$ cat src/rtl/alu_pkg.sv
// Shared definitions for the ALU sequencing controller: opcodes, ALU op codes,
// controller states and default widths.
package alu_pkg;

  localparam int DATA_W_DEF = 8;
  localparam int OPC_W_DEF  = 4;

  localparam logic [3:0] OPC_NOP = 4'd0;
  localparam logic [3:0] OPC_LDA = 4'd1;
  localparam logic [3:0] OPC_LDB = 4'd2;
  localparam logic [3:0] OPC_ADD = 4'd3;
  localparam logic [3:0] OPC_SUB = 4'd4;
  localparam logic [3:0] OPC_AND = 4'd5;
  localparam logic [3:0] OPC_OR  = 4'd6;
  localparam logic [3:0] OPC_OUT = 4'd7;
  localparam logic [3:0] OPC_CMP = 4'd8;

  localparam logic [1:0] ALU_ADD = 2'b00;
  localparam logic [1:0] ALU_SUB = 2'b01;
  localparam logic [1:0] ALU_AND = 2'b10;
  localparam logic [1:0] ALU_OR  = 2'b11;

  typedef enum logic [1:0] {
    ST_IDLE = 2'd0,
    ST_EXEC = 2'd1,
    ST_OUT  = 2'd2
  } state_e;

  // Only meaningful for the four arithmetic/logic opcodes.
  function automatic logic [1:0] alu_op_of(input logic [3:0] opc);
    case (opc)
      OPC_SUB: alu_op_of = ALU_SUB;
      OPC_AND: alu_op_of = ALU_AND;
      OPC_OR:  alu_op_of = ALU_OR;
      default: alu_op_of = ALU_ADD;
    endcase
  endfunction

endpackage

$ cat src/rtl/alu_exec_ctrl.sv
// Drives an external combinational ALU: accepts instructions, holds A/B/flags, returns A on OUT.
// Latency: LDA/LDB/NOP 1 edge, ALU ops 2 edges (accept + EXEC). ALU_CMP_EN enables opcode 8 (CMP).
// Backpressure: instr_ready only in IDLE; OUT holds res_valid/res_data until res_ready.
module alu_exec_ctrl
  import alu_pkg::*;
#(
  parameter int DATA_W = DATA_W_DEF,
  parameter int OPC_W  = OPC_W_DEF
) (
  input  logic              clk,
  input  logic              rst,
  input  logic              instr_valid,
  output logic              instr_ready,
  input  logic [OPC_W-1:0]  instr_opcode,
  input  logic [DATA_W-1:0] instr_imm,
  output logic [1:0]        alu_op,
  output logic [DATA_W-1:0] alu_a,
  output logic [DATA_W-1:0] alu_b,
  input  logic [DATA_W-1:0] alu_o,
  input  logic              alu_c,
  input  logic              alu_z,
  output logic              res_valid,
  input  logic              res_ready,
  output logic [DATA_W-1:0] res_data,
  output logic              flag_c,
  output logic              flag_z,
  output logic              busy,
  output logic              err
);

  state_e              state_q, state_d;
  logic [DATA_W-1:0]   a_q, a_d;
  logic [DATA_W-1:0]   b_q, b_d;
  logic                c_q, c_d;
  logic                z_q, z_d;
  logic [1:0]          op_q, op_d;
  logic                res_vld_q, res_vld_d;
  logic [DATA_W-1:0]   res_dat_q, res_dat_d;
  logic                err_q, err_d;
`ifdef ALU_CMP_EN
  // Marks that the current EXEC belongs to CMP, so A must not be written back.
  logic                cmp_q, cmp_d;
`endif

  always_comb begin
    state_d   = state_q;
    a_d       = a_q;
    b_d       = b_q;
    c_d       = c_q;
    z_d       = z_q;
    op_d      = op_q;
    res_vld_d = res_vld_q;
    res_dat_d = res_dat_q;
    err_d     = 1'b0;
`ifdef ALU_CMP_EN
    cmp_d     = 1'b0;
`endif
    unique case (state_q)
      ST_IDLE: begin
        if (instr_valid) begin
          case (instr_opcode)
            OPC_NOP: ;
            OPC_LDA: a_d = instr_imm;
            OPC_LDB: b_d = instr_imm;
            OPC_ADD, OPC_SUB, OPC_AND, OPC_OR: begin
              op_d    = alu_op_of(instr_opcode);
              state_d = ST_EXEC;
            end
            OPC_OUT: begin
              res_dat_d = a_q;
              res_vld_d = 1'b1;
              state_d   = ST_OUT;
            end
`ifdef ALU_CMP_EN
            OPC_CMP: begin
              op_d    = ALU_SUB;
              cmp_d   = 1'b1;
              state_d = ST_EXEC;
            end
`endif
            default: err_d = 1'b1;
          endcase
        end
      end
      ST_EXEC: begin
        c_d     = alu_c;
        z_d     = alu_z;
`ifdef ALU_CMP_EN
        if (!cmp_q) a_d = alu_o;
`else
        a_d     = alu_o;
`endif
        state_d = ST_IDLE;
      end
      ST_OUT: begin
        if (res_ready) begin
          res_vld_d = 1'b0;
          state_d   = ST_IDLE;
        end
      end
      default: state_d = ST_IDLE;
    endcase
  end

  always_ff @(posedge clk or posedge rst) begin
    if (rst) begin
      state_q   <= ST_IDLE;
      a_q       <= '0;
      b_q       <= '0;
      c_q       <= 1'b0;
      z_q       <= 1'b0;
      op_q      <= ALU_ADD;
      res_vld_q <= 1'b0;
      res_dat_q <= '0;
      err_q     <= 1'b0;
`ifdef ALU_CMP_EN
      cmp_q     <= 1'b0;
`endif
    end else begin
      state_q   <= state_d;
      a_q       <= a_d;
      b_q       <= b_d;
      c_q       <= c_d;
      z_q       <= z_d;
      op_q      <= op_d;
      res_vld_q <= res_vld_d;
      res_dat_q <= res_dat_d;
      err_q     <= err_d;
`ifdef ALU_CMP_EN
      cmp_q     <= cmp_d;
`endif
    end
  end

  assign instr_ready = (state_q == ST_IDLE);
  assign busy        = (state_q != ST_IDLE);
  assign alu_op      = op_q;
  assign alu_a       = a_q;
  assign alu_b       = b_q;
  assign flag_c      = c_q;
  assign flag_z      = z_q;
  assign res_valid   = res_vld_q;
  assign res_data    = res_dat_q;
  assign err         = err_q;

endmodule

$ cat config.mk
export PLATFORM = asap7
export DESIGN_NAME = alu_exec_ctrl
export DESIGN_NICKNAME = d
export VERILOG_FILES = /design/src/rtl/alu_pkg.sv /design/src/rtl/alu_exec_ctrl.sv
export SDC_FILE = /design/constraint.sdc
export NUM_CORES = 1
export LEC_CHECK = 0
export ABC_AREA = 1
export BUFFER_PORTS_ARGS = -buffer_cell BUFx2_ASAP7_75t_R
export CAP_MARGIN = 20
export CELL_PAD_IN_SITES_DETAIL_PLACEMENT = 1
export CELL_PAD_IN_SITES_GLOBAL_PLACEMENT = 1
export CORE_MARGIN = 2
export CORE_UTILIZATION = 25
export CORNER = BC
export DETAILED_ROUTE_END_ITERATION = 8
export PLACE_DENSITY = 0.57
export SYNTH_ARGS = -nofsm -noshare
export SYNTH_HDL_FRONTEND = slang
export SYNTH_SLANG_ARGS = --single-unit
$ cat constraint.sdc
# times in ps, capacitances in fF
create_clock -name clk -period 190 [get_ports clk]
set_input_delay 38 -clock clk [delete_from_list [all_inputs] [get_ports clk]]
set_output_delay 38 -clock clk [all_outputs]
set_load 1 [all_outputs]
==> summary.md, run 1 <==
| Metric | Value |
|---|---|
| Max-cap violations | `0` |
| Setup TNS | `0 ps` |
| Final setup vio count | `0` |
| Row count | `38` |
| Number of clock sinks | `32` |
| Chip width | `about 15 µm` |
| M4 Usage GRT | `1.74%` |
| Fin cells | `~400` |
| M2 GRT Util | `7.70%` |
| Placed insts | `382` |
| Area post-placement | `35.7 µm²` |
| Mapped cell area | `roughly 28 µm²` |
| Post-synthesis cell count | `around 220` |
| First-pass GRT wire length | `~1 mm` |
| Total GRT Usage | `about 3.8%` |
| Chip height | `about 15 µm` |
| Core Area | `roughly 110 µm²` |
| Setup slack, reg-to-reg | `16 ps` |
| FF-to-FF End | `res_data[2]$_DFFE_PP0P_` |
| Inserted Clock Buffers | `5` |
| DIE AREA | `around 210 µm²` |
| Library cells used by synthesis | `24` |
| Remaining Overflow, GRT | `0` |
| Critical path class | `register to primary output` |
| Util after Layout | `~34%` |
| Largest net degree at the start of global routing | `23` |
| Syn Area/Cell | `between 0.1 and 0.15 µm²` |
| DRC | `0` |
| NumNets Final | `342` |
| Busiest grt layer | `M2` |
| Nature of the critical path endpoint | `primary output` |
| Pre-CTS WS | `13.3 ps` |
| Vias | `~2k` |
| Status | `finished clean` |
| Worst reg2reg startpoint | `state_q[1]$_DFFE_PP0P_` |
| Area Growth Syn to Fin | `31.3%` |
| Yosys reg bits | `32` |
| Fin. max-slew vios | `0` |
| Syn. warnings | `1` |
| Worst-Margin Slew | `roughly 74 ps` |
| Drt via density | `5.07` |
| TritonRoute pass-1 iters | `4` |
| CTS H-tree depth | `2` |
| Max clock buf depth | `2` |
| DR iter-0 viols | `39` |
| Peak supply drop | `0.00715 V` |
| Gpl congestion | `roughly 0.52` |
| CP Launch Point | `state_q[0]$_DFFE_PP0P_` |
| N_diodes | `0` |
| CTS clk-pin slew, worst paths | `about 25 ps` |
| Post-CTS setup buffers | `3` |
| Final hold violation count | `0` |
| Post-Layout Inst Area | `roughly 37 µm²` |
| Worst Path Max Fanout | `3` |
| Hold path endpoint | `flag_c$_DFFE_PP0P_` |
| Total wire length | `approximately 650 µm` |
| Global Route M3 Usage | `7.16%` |
| Setup ws final | `9.73 ps` |
| Maximum clock rate | `roughly 5.5 GHz` |
| Nature of the critical path startpoint | `register` |
| I/O Buffers | `57` |
| Root Buffer | `BUFx2` |
| Fraction of layout cells with a size suffix above 1 | `a little under a third` |
| Later-pin clock latency in the skew report | `about 38 ps` |
| Effective utilization at floorplan | `26.0%` |
| Post-DRT Antenna Nets | `0` |
| CTS Hold Bufs | `0` |
| Clock Skews | `2.94 ps` |
| Boundary Pins | `58` |
| Arr. time, crit path | `between 100 and 150 ps` |
| Hold crit path type | `input port to register` |
| Sequential share of the synthesized area | `a little over two fifths` |
| Vias in the first global route | `about 2k` |
| Fillers | `between 700 and 800` |
| Final period util | `between 90% and 100%` |
| Final min period | `180 ps` |
| Max_slew headroom | `approximately 77%` |
| Min-delay src | `alu_c` |
| CTS resizes | `0` |
| Detailed Place HPWL | `538 µm` |
| Worst EP required | `152 ps` |
| Worst Reg-to-Reg Cells | `5` |
| Pwr Density | `about 26,000 mW/mm²` |
| Average wire per standard cell | `between 1.5 and 2 µm` |
| Leak Pwr | `between 0.015 and 0.02 µW` |
| Unrepaired setup endpoints after global routing | `false` |
| Min-Delay Path Depth | `2` |
| CTS tree | `built` |
## power by group
group / leakage (µW) / switching [µW] / internal, µW
Combinational: 0.0131 / 218 / 189
Sequential: 0.00370 / 38.3 / 346
Clock: 0.000560 / 98.0 / 77.4
## through the flow
step,hold slack [ps],power (µW)
finish,9.01,966
detailed placement,45.7,805
global placement,45.9,803
global route,5.46,1020
floorplan,39.5,661
CTS,7.23,985
## Yosys cell counts (all sizes together)
master,number,area share (%)
INV,49,8.2
NOR2,41,13
NAND2,33,11
DFFASRHQN,32,43
AO21,18,6.0
AOI21,17,7.1
AND3,7,2.2
BUF,6,2.6
OAI21,6,2.5
AND2,4,1.5
NAND3,2,1.6
OA21,1,0.36
TIEHI,1,0.16
## metal layers
layer | wire length [µm] | up-vias
M1 | - | 810
M2 | 260 | 1056
M3 | 289 | 87
M4 | 50 | 38
M5 | 52 | 2
M6 | 0 | 0
M7 | 0 | -
## worst max-delay path by stage
stage	end	slack [ps]	depth (start not counted)
final	instr_ready	10	4
after global routing	instr_ready	3	4
after CTS	instr_ready	8	4
after detailed placement	res_data[2]$_DFFE_PP0P_	13	4
after global placement	res_data[1]$_DFFE_PP0P_	15	6
after floorplan	res_data[0]$_DFFE_PP0P_	27	5
## cell usage in the layout (no fill, tap or decap), types with 3 or more instances in the layout
cell / count
AND3x1: 7
INVx1: 44
NOR2x1: 38
NAND2x1: 30
AO21x2: 8
OAI21x1: 6
TIEHIx1: 32
BUFx3: 8
DFFASRHQNx1: 32
AND2x2: 3
AOI21x1: 17
BUFx2: 62
NOR2x2: 3
AO21x1: 10
NAND2x2: 3
## cell type report
class	instances	area, µm²	area share, %
flip-flops and latches	32	12.1	33.0
inverters	49	2.30	6.27
multi-input cells	129	12.8	34.8
clock inverters	2	0.160	0.437
clock buffers	6	0.598	1.63
repair buffers	67	5.15	14.0
well taps	76	2.22	6.03
tie cells	32	1.40	3.81
## worst max-delay path, cell delays in order, from the launching register on
cell         delay [ps]
DFFASRHQNx1          46
BUFx3                19
NAND2x1              15
INVx1                 8
BUFx2                15
## sequential cells by signal, summed over array words and instances, names as in the netlist
name       cells
alu_a          8
res_valid      1
flag_c         1
res_data       8
state_q        2
flag_z         1
alu_b          8
err            1
alu_op         2
## cells by family (layout without fill, tap and decap cells)
family                 count (synthesis)  in the layout  share of synthesized area (%)
DFF                                   32             32                           43.4
other                                  1             32                          0.156
buffers and inverters                 55            124                           10.8
AOI/OAI and AO/OA                     42             42                           16.0
and+or+nand+nor                       87             87                           29.7
Power figures use the tool's default switching activity.
==> run 2, diff against run 1 <==
- ABC_AREA: 1 -> 0
- PLACE_DENSITY: 0.57 -> unset
- PLACE_DENSITY_LB_ADDON: unset -> 0.05
==> run 2 against run 1 <==
Compared with the run above:
- critical path depth is the same
- sequential power shrank 4%
- combinational power decreased by 27%
- clock power decreased by 10%
- worst setup slack lost 1.8 ps
- non-clock buffer count shrank 4
- register-to-register slack worse by 8 ps
- core utilization rose by 0.76 points
- largest cell class is now sequential cells
==> summary.md, run 2 <==
| Metric | Value |
|---|---|
| Status | `finished clean` |
| Sequential power share | `44.8%` |
| Final period util | `between 90 and 100%` |
| Setup ws final | `about 8 ps` |
| Synth area leader | `DFFASRHQNx1` |
| First-pass GRT wire length | `917 µm` |
| DRC | `0` |
| Count leader, synth | `INVx1` |
| Synth top cells by count | `39 x INVx1, 32 x DFFASRHQNx1, 30 x NAND2x1` |
| Row count | `35` |
| Mapped cell area | `around 24 µm²` |
| Later-pin clock latency in the skew report | `37 ps` |
| Dominant synthesized flop cell | `DFFASRHQNx1` |
| Delay-heaviest family, CP | `flip-flops` |
| Max clock buf depth | `2` |
| I/O Buffers | `57` |
| Arr. time, crit path | `roughly 200 ps` |
| Effective utilization at floorplan | `26.0%` |
| Worst-Margin Slew | `roughly 64 ps` |
| NetSw | `approximately 250 µW` |
| Root Buffer | `BUFx2` |
| CTS tree | `built` |
| Chip width | `~14 µm` |
| Setup TNS | `0 ps` |
| Detailed Place HPWL | `481 µm` |
| Placed insts | `about 330` |
| NumNets Final | `about 290` |
| Most area-consuming cells after synthesis | `DFFASRHQNx1 51%, NAND2x1 11%, OA21x2 11%` |
| Vias in the first global route | `between 1.5k and 2k` |
| Slowest stage delay, CP | `~61 ps` |
| Clock Skews | `3.33 ps` |
| Drt via density | `between 5 and 6` |
| Core Area | `just over 90 µm²` |
| Largest net degree at the start of global routing | `24` |
| Fraction of layout cells with a size suffix above 1 | `41.4%` |
| Syn. warnings | `1` |
| Unrepaired setup endpoints after global routing | `false` |
| Hold crit path type | `input port to asynchronous set/reset pin` |
| CTS H-tree depth | `2` |
| Sequential share of the synthesized area | `approximately half` |
| Number of clock sinks | `32` |
| Synth top area share | `around half` |
| Clock Power Share | `a little under a fifth` |
| Post-DRT Antenna Nets | `0` |
| Max_slew headroom | `about four fifths` |
| Nature of the critical path startpoint | `register` |
| Vias | `about 1.8k` |
| Chip height | `~14 µm` |
| Final min period | `~180 ps` |
| Maximum clock rate | `around 5.5 GHz` |
| M2 Wirelength | `between 200 and 300 µm` |
| Post-synthesis cell count | `170` |
| Peak supply drop | `0.00550 V` |
| Combinational share of power | `a little over a third` |
| Final hold slack | `10.3 ps` |
| Final hold violation count | `0` |
| Syn Area/Cell | `between 0.1 and 0.15 µm²` |
| WL M3 | `approximately 270 µm` |
| Fin. max-slew vios | `0` |
| Total GRT Usage | `just under 4%` |
| Crit-path cells | `BUFx3 -> NAND2x1 -> OA21x2 -> AO32x1` |
| Commonest cells after routing, fill and taps aside | `64 x BUFx2, 39 x INVx1, 32 x DFFASRHQNx1, 32 x TIEHIx1, 29 x NAND2x1` |
| DR WL M4 | `approximately 50 µm` |
| DR iter-0 viols | `slightly above 50` |
| Average wire per standard cell | `1.80 µm` |
| CP Launch Point | `state_q[1]$_DFFE_PP0P_` |
| Pre-CTS WS | `between 7 and 8 ps` |
| CP max stage cell | `DFFASRHQNx1` |
| CTS clk-pin slew, worst paths | `22 ps` |
| Highest Signal Layer | `M5` |
| Async S/R FF share, synth | `100%` |
| Boundary Pins | `58` |
| Gpl congestion | `0.525` |
| Max-cap violations | `0` |
| Int Pwr | `567 µW` |
| DIE AREA | `between 150 and 200 µm²` |
| Pwr Density | `about 26,000 mW/mm²` |
| Leak Pwr | `~0.015 µW` |
| Final setup vio count | `0` |
| Area Growth Syn to Fin | `34.5%` |
| CTS Hold Bufs | `0` |
| WP buf/inv | `1` |
| Remaining Overflow, GRT | `0` |
| Inserted Clock Buffers | `5` |
| Most common cell after layout, fill and taps aside | `BUFx2` |
| Util after Layout | `34.9%` |
| TritonRoute pass-1 iters | `4` |
| Nature of the critical path endpoint | `register` |
| N_diodes | `0` |
| Total wire length | `~600 µm` |
| Switching portion of total power | `a little under a third` |
| Worst EP required | `~210 ps` |
| Critical path class | `register to register` |
| Fin cells | `333` |
| Worst Path Max Fanout | `12` |
| Worst reg2reg startpoint | `state_q[1]$_DFFE_PP0P_` |
| Library cells used by synthesis | `25` |
| Yosys reg bits | `32` |
[run 2: per-stage QoR]
| step | total power [µW] | cell area, µm² |
|---|---|---|
| global placement | 679 | 31.0 |
| finish | 821 | 31.7 |
| floorplan | 563 | 24.9 |
| CTS | 836 | 31.7 |
| global route | 861 | 31.7 |
| detailed placement | 680 | 31.0 |
[run 2: cell families (layout without fill, tap and decap cells)]
kind of cell,count (synthesis),after routing,synth area share (%)
compound gates,42,42,18.9
xor+xnor,2,2,1.36
simple gates,45,45,17.6
flops,32,32,51.4
other cells,1,32,0.185
buf+inv,48,110,10.6
[run 2: what timing repair did]
item | in CTS | in global routing
setup buffers | 0 | 0
gates resized for setup | 0 | 1
setup endpoints to repair | 0 | 1
[run 2: cell type report]
cell class | instances | area, µm²
Fill cell | 587 | 59.1
Inverter | 39 | 1.71
Tap cell | 70 | 2.04
Sequential cell | 32 | 12.1
Timing Repair Buffer | 63 | 4.80
Multi-Input combinational cell | 89 | 8.97
Tie cell | 32 | 1.40
Clock buffer | 8 | 0.685
[run 2: routing by layer]
metal	track usage [%]	up-vias
M2	8.35	939
M7	0	-
M5	1.94	0
M4	2.04	39
M6	0	0
M3	6.73	88
M1	-	687
[run 2: final timing paths]
path	slack, ps	endpoint	depth (start not counted)
hold / removal	10	res_data[7]$_DFFE_PP0P_	2
hold reg to reg	48	res_data[4]$_DFFE_PP0P_	2
setup reg to reg	8	alu_a[1]$_DFFE_PP0P_	4
max in group asynchronous	128	alu_b[7]$_DFFE_PP0P_	3
setup / recovery	8	alu_a[1]$_DFFE_PP0P_	4
min in group clk	12	alu_a[2]$_DFFE_PP0P_	2
[run 2: power groups by stage]
stage / logic, µW / registers (µW) / clock network (µW)
3_5_place_dp: 304 / 375 / 0
5_1_grt: 318 / 373 / 170
2_1_floorplan: 191 / 371 / 0
4_1_cts: 305 / 368 / 162
3_3_place_gp: 304 / 375 / 0
6_report: 296 / 368 / 157
==> run 3, diff against run 2 <==
- MAX_ROUTING_LAYER: unset -> M5
==> run 3 against run 2 <==
Compared with the run above:
- worst setup slack lost 2.4 ps
- register-to-register slack lost 2 ps
- design area is 0.37% higher
- global-route usage up 1.1 points
- clock skew about the same
- non-clock buffer count is 2 higher
- count of clock-buffer cells in the layout did not move
- die area unchanged
- critical endpoint is now alu_a[4]$_DFFE_PP0P_
- largest cell class unchanged
==> summary.md, run 3 (synthesized netlist as in run 2, its figures left out) <==
| Metric | Value |
|---|---|
| CTS tree | `built` |
| Max-cap violations | `0` |
| Peak supply drop | `0.00476 V` |
| Worst Path Max Fanout | `16` |
| Vias | `1,764` |
| Hold crit path type | `input port to asynchronous set/reset pin` |
| Maximum clock rate | `5.42 GHz` |
| Drt via density | `5.27` |
| Util after Layout | `35.1%` |
| DR WL M4 | `56 µm` |
| Crit-path cells | `BUFx3 -> NAND2x1 -> OR4x2 -> OA21x2 -> AO32x1` |
| Root Buffer | `BUFx2` |
| Area post-placement | `~31 µm²` |
| Max_slew headroom | `79.9%` |
| Nature of the critical path endpoint | `register` |
| Area Growth Syn to Fin | `35.0%` |
| Total GRT Usage | `about 5.0%` |
| Max clock buf depth | `2` |
| Remaining Overflow, GRT | `0` |
| Critical path class | `register to register` |
| Final setup vio count | `0` |
| Row count | `35` |
| Total wire length | `around 590 µm` |
| Pwr Density | `about 26,000 mW/mm²` |
| M2 Wirelength | `roughly 250 µm` |
| Pre-CTS WS | `around 8.0 ps` |
| Number of clock sinks | `32` |
| Inserted Clock Buffers | `5` |
| DR iter-0 viols | `slightly above 70` |
| Gpl congestion | `0.568` |
| Leak Pwr | `between 0.015 and 0.02 µW` |
| Clock Skews | `3.31 ps` |
| Final min period | `approximately 180 ps` |
| Pwr Total | `about 800 µW` |
| Later-pin clock latency in the skew report | `roughly 37 ps` |
| WL M3 | `between 200 and 250 µm` |
| Setup TNS | `0 ps` |
| Unrepaired setup endpoints after global routing | `false` |
| CTS Hold Bufs | `0` |
| Post-DRT Antenna Nets | `0` |
| N_diodes | `0` |
| Core Area | `90.8 µm²` |
| TritonRoute pass-1 iters | `3` |
| Slowest stage delay, CP | `~53 ps` |
| Boundary Pins | `58` |
| Nature of the critical path startpoint | `register` |
| Commonest cells after routing, fill and taps aside | `64 x BUFx2, 39 x INVx1, 32 x DFFASRHQNx1, 32 x TIEHIx1, 30 x NAND2x1` |
| Post-Layout Inst Area | `between 30 and 40 µm²` |
| DIE AREA | `~190 µm²` |
| WP buf/inv | `1` |
| CTS clk-pin slew, worst paths | `between 20 and 25 ps` |
| First-pass GRT wire length | `approximately 910 µm` |
| CTS resizes | `0` |
| Effective utilization at floorplan | `about a quarter` |
| Final period util | `97.1%` |
| Delay-heaviest family, CP | `simple AND/OR/NAND/NOR gates` |
| Fraction of layout cells with a size suffix above 1 | `41.5%` |
| Most common cell after layout, fill and taps aside | `BUFx2` |
| Final hold violation count | `0` |
| Vias in the first global route | `between 1.5k and 2k` |
| Worst-Margin Slew | `about 64 ps` |
| CP max stage cell | `OR4x2` |
| Chip width | `approximately 14 µm` |
| Status | `finished clean` |
| CTS H-tree depth | `2` |
| Setup ws final | `about 5.5 ps` |
| Average wire per standard cell | `around 1.8 µm` |
| Post-CTS setup buffers | `0` |
| Arr. time, crit path | `around 220 ps` |
| Worst EP required | `between 200 and 250 ps` |
| Largest net degree at the start of global routing | `24` |
| Chip height | `around 14 µm` |
| Detailed Place HPWL | `about 480 µm` |
| Fin. max-slew vios | `0` |
| NumNets Final | `between 200 and 300` |
| DRC | `0` |
| I/O Buffers | `between 50 and 60` |
run 3: path summary, 6_finish.rpt:
path | start | endpoint | slack, ps | cells after the start
max in group asynchronous | rst | alu_b[7]$_DFFE_PP0P_ | 128 | 3
max | state_q[1]$_DFFE_PP0P_ | alu_a[4]$_DFFE_PP0P_ | 6 | 5
max reg2reg | state_q[1]$_DFFE_PP0P_ | alu_a[4]$_DFFE_PP0P_ | 6 | 5
min | rst | res_data[7]$_DFFE_PP0P_ | 10 | 2
min in group clk | alu_o[2] | alu_a[2]$_DFFE_PP0P_ | 12 | 2
min reg2reg | res_data[0]$_DFFE_PP0P_ | res_data[0]$_DFFE_PP0P_ | 49 | 2
run 3: worst reg2reg max path: cells and delay by family, from the launching register on:
family,cells,stage delay (ps)
compound gates,2,53
flops,1,49
buf+inv,1,19
simple gates,2,60
run 3: layout make-up:
type                       instances  area (µm²)
sequential                        32        12.1
fill                             575        59.0
tie                               32        1.40
tap                               70        2.04
inverter                          39        1.71
multi-input combinational         89        8.91
clock buffer                       8       0.685
timing repair buffer              65        4.97
run 3: stage by stage:
stage / hold slack (ps) / cells
2_1_floorplan: 41.5 / 201
3_3_place_gp: 47.8 / 325
3_5_place_dp: 48.1 / 325
4_1_cts: 10.2 / 333
5_1_grt: 8.53 / 335
6_report: 10.0 / 335
run 3: routing by layer:
layer	vias up	track usage, %	share of wire, %
M7	-	-	0
M6	0	-	0
M5	0	2.26	7.9
M4	37	2.47	9.4
M3	79	6.07	41
M2	957	8.33	41
M1	691	-	-
run 3: report_power, final:
part	total [µW]	internal, µW	leakage, µW	switching (µW)
registers	367	322	0.00385	45.4
logic	297	173	0.0111	124
clock network	157	72.2	0.000457	85.1
total	822	567	0.0155	255
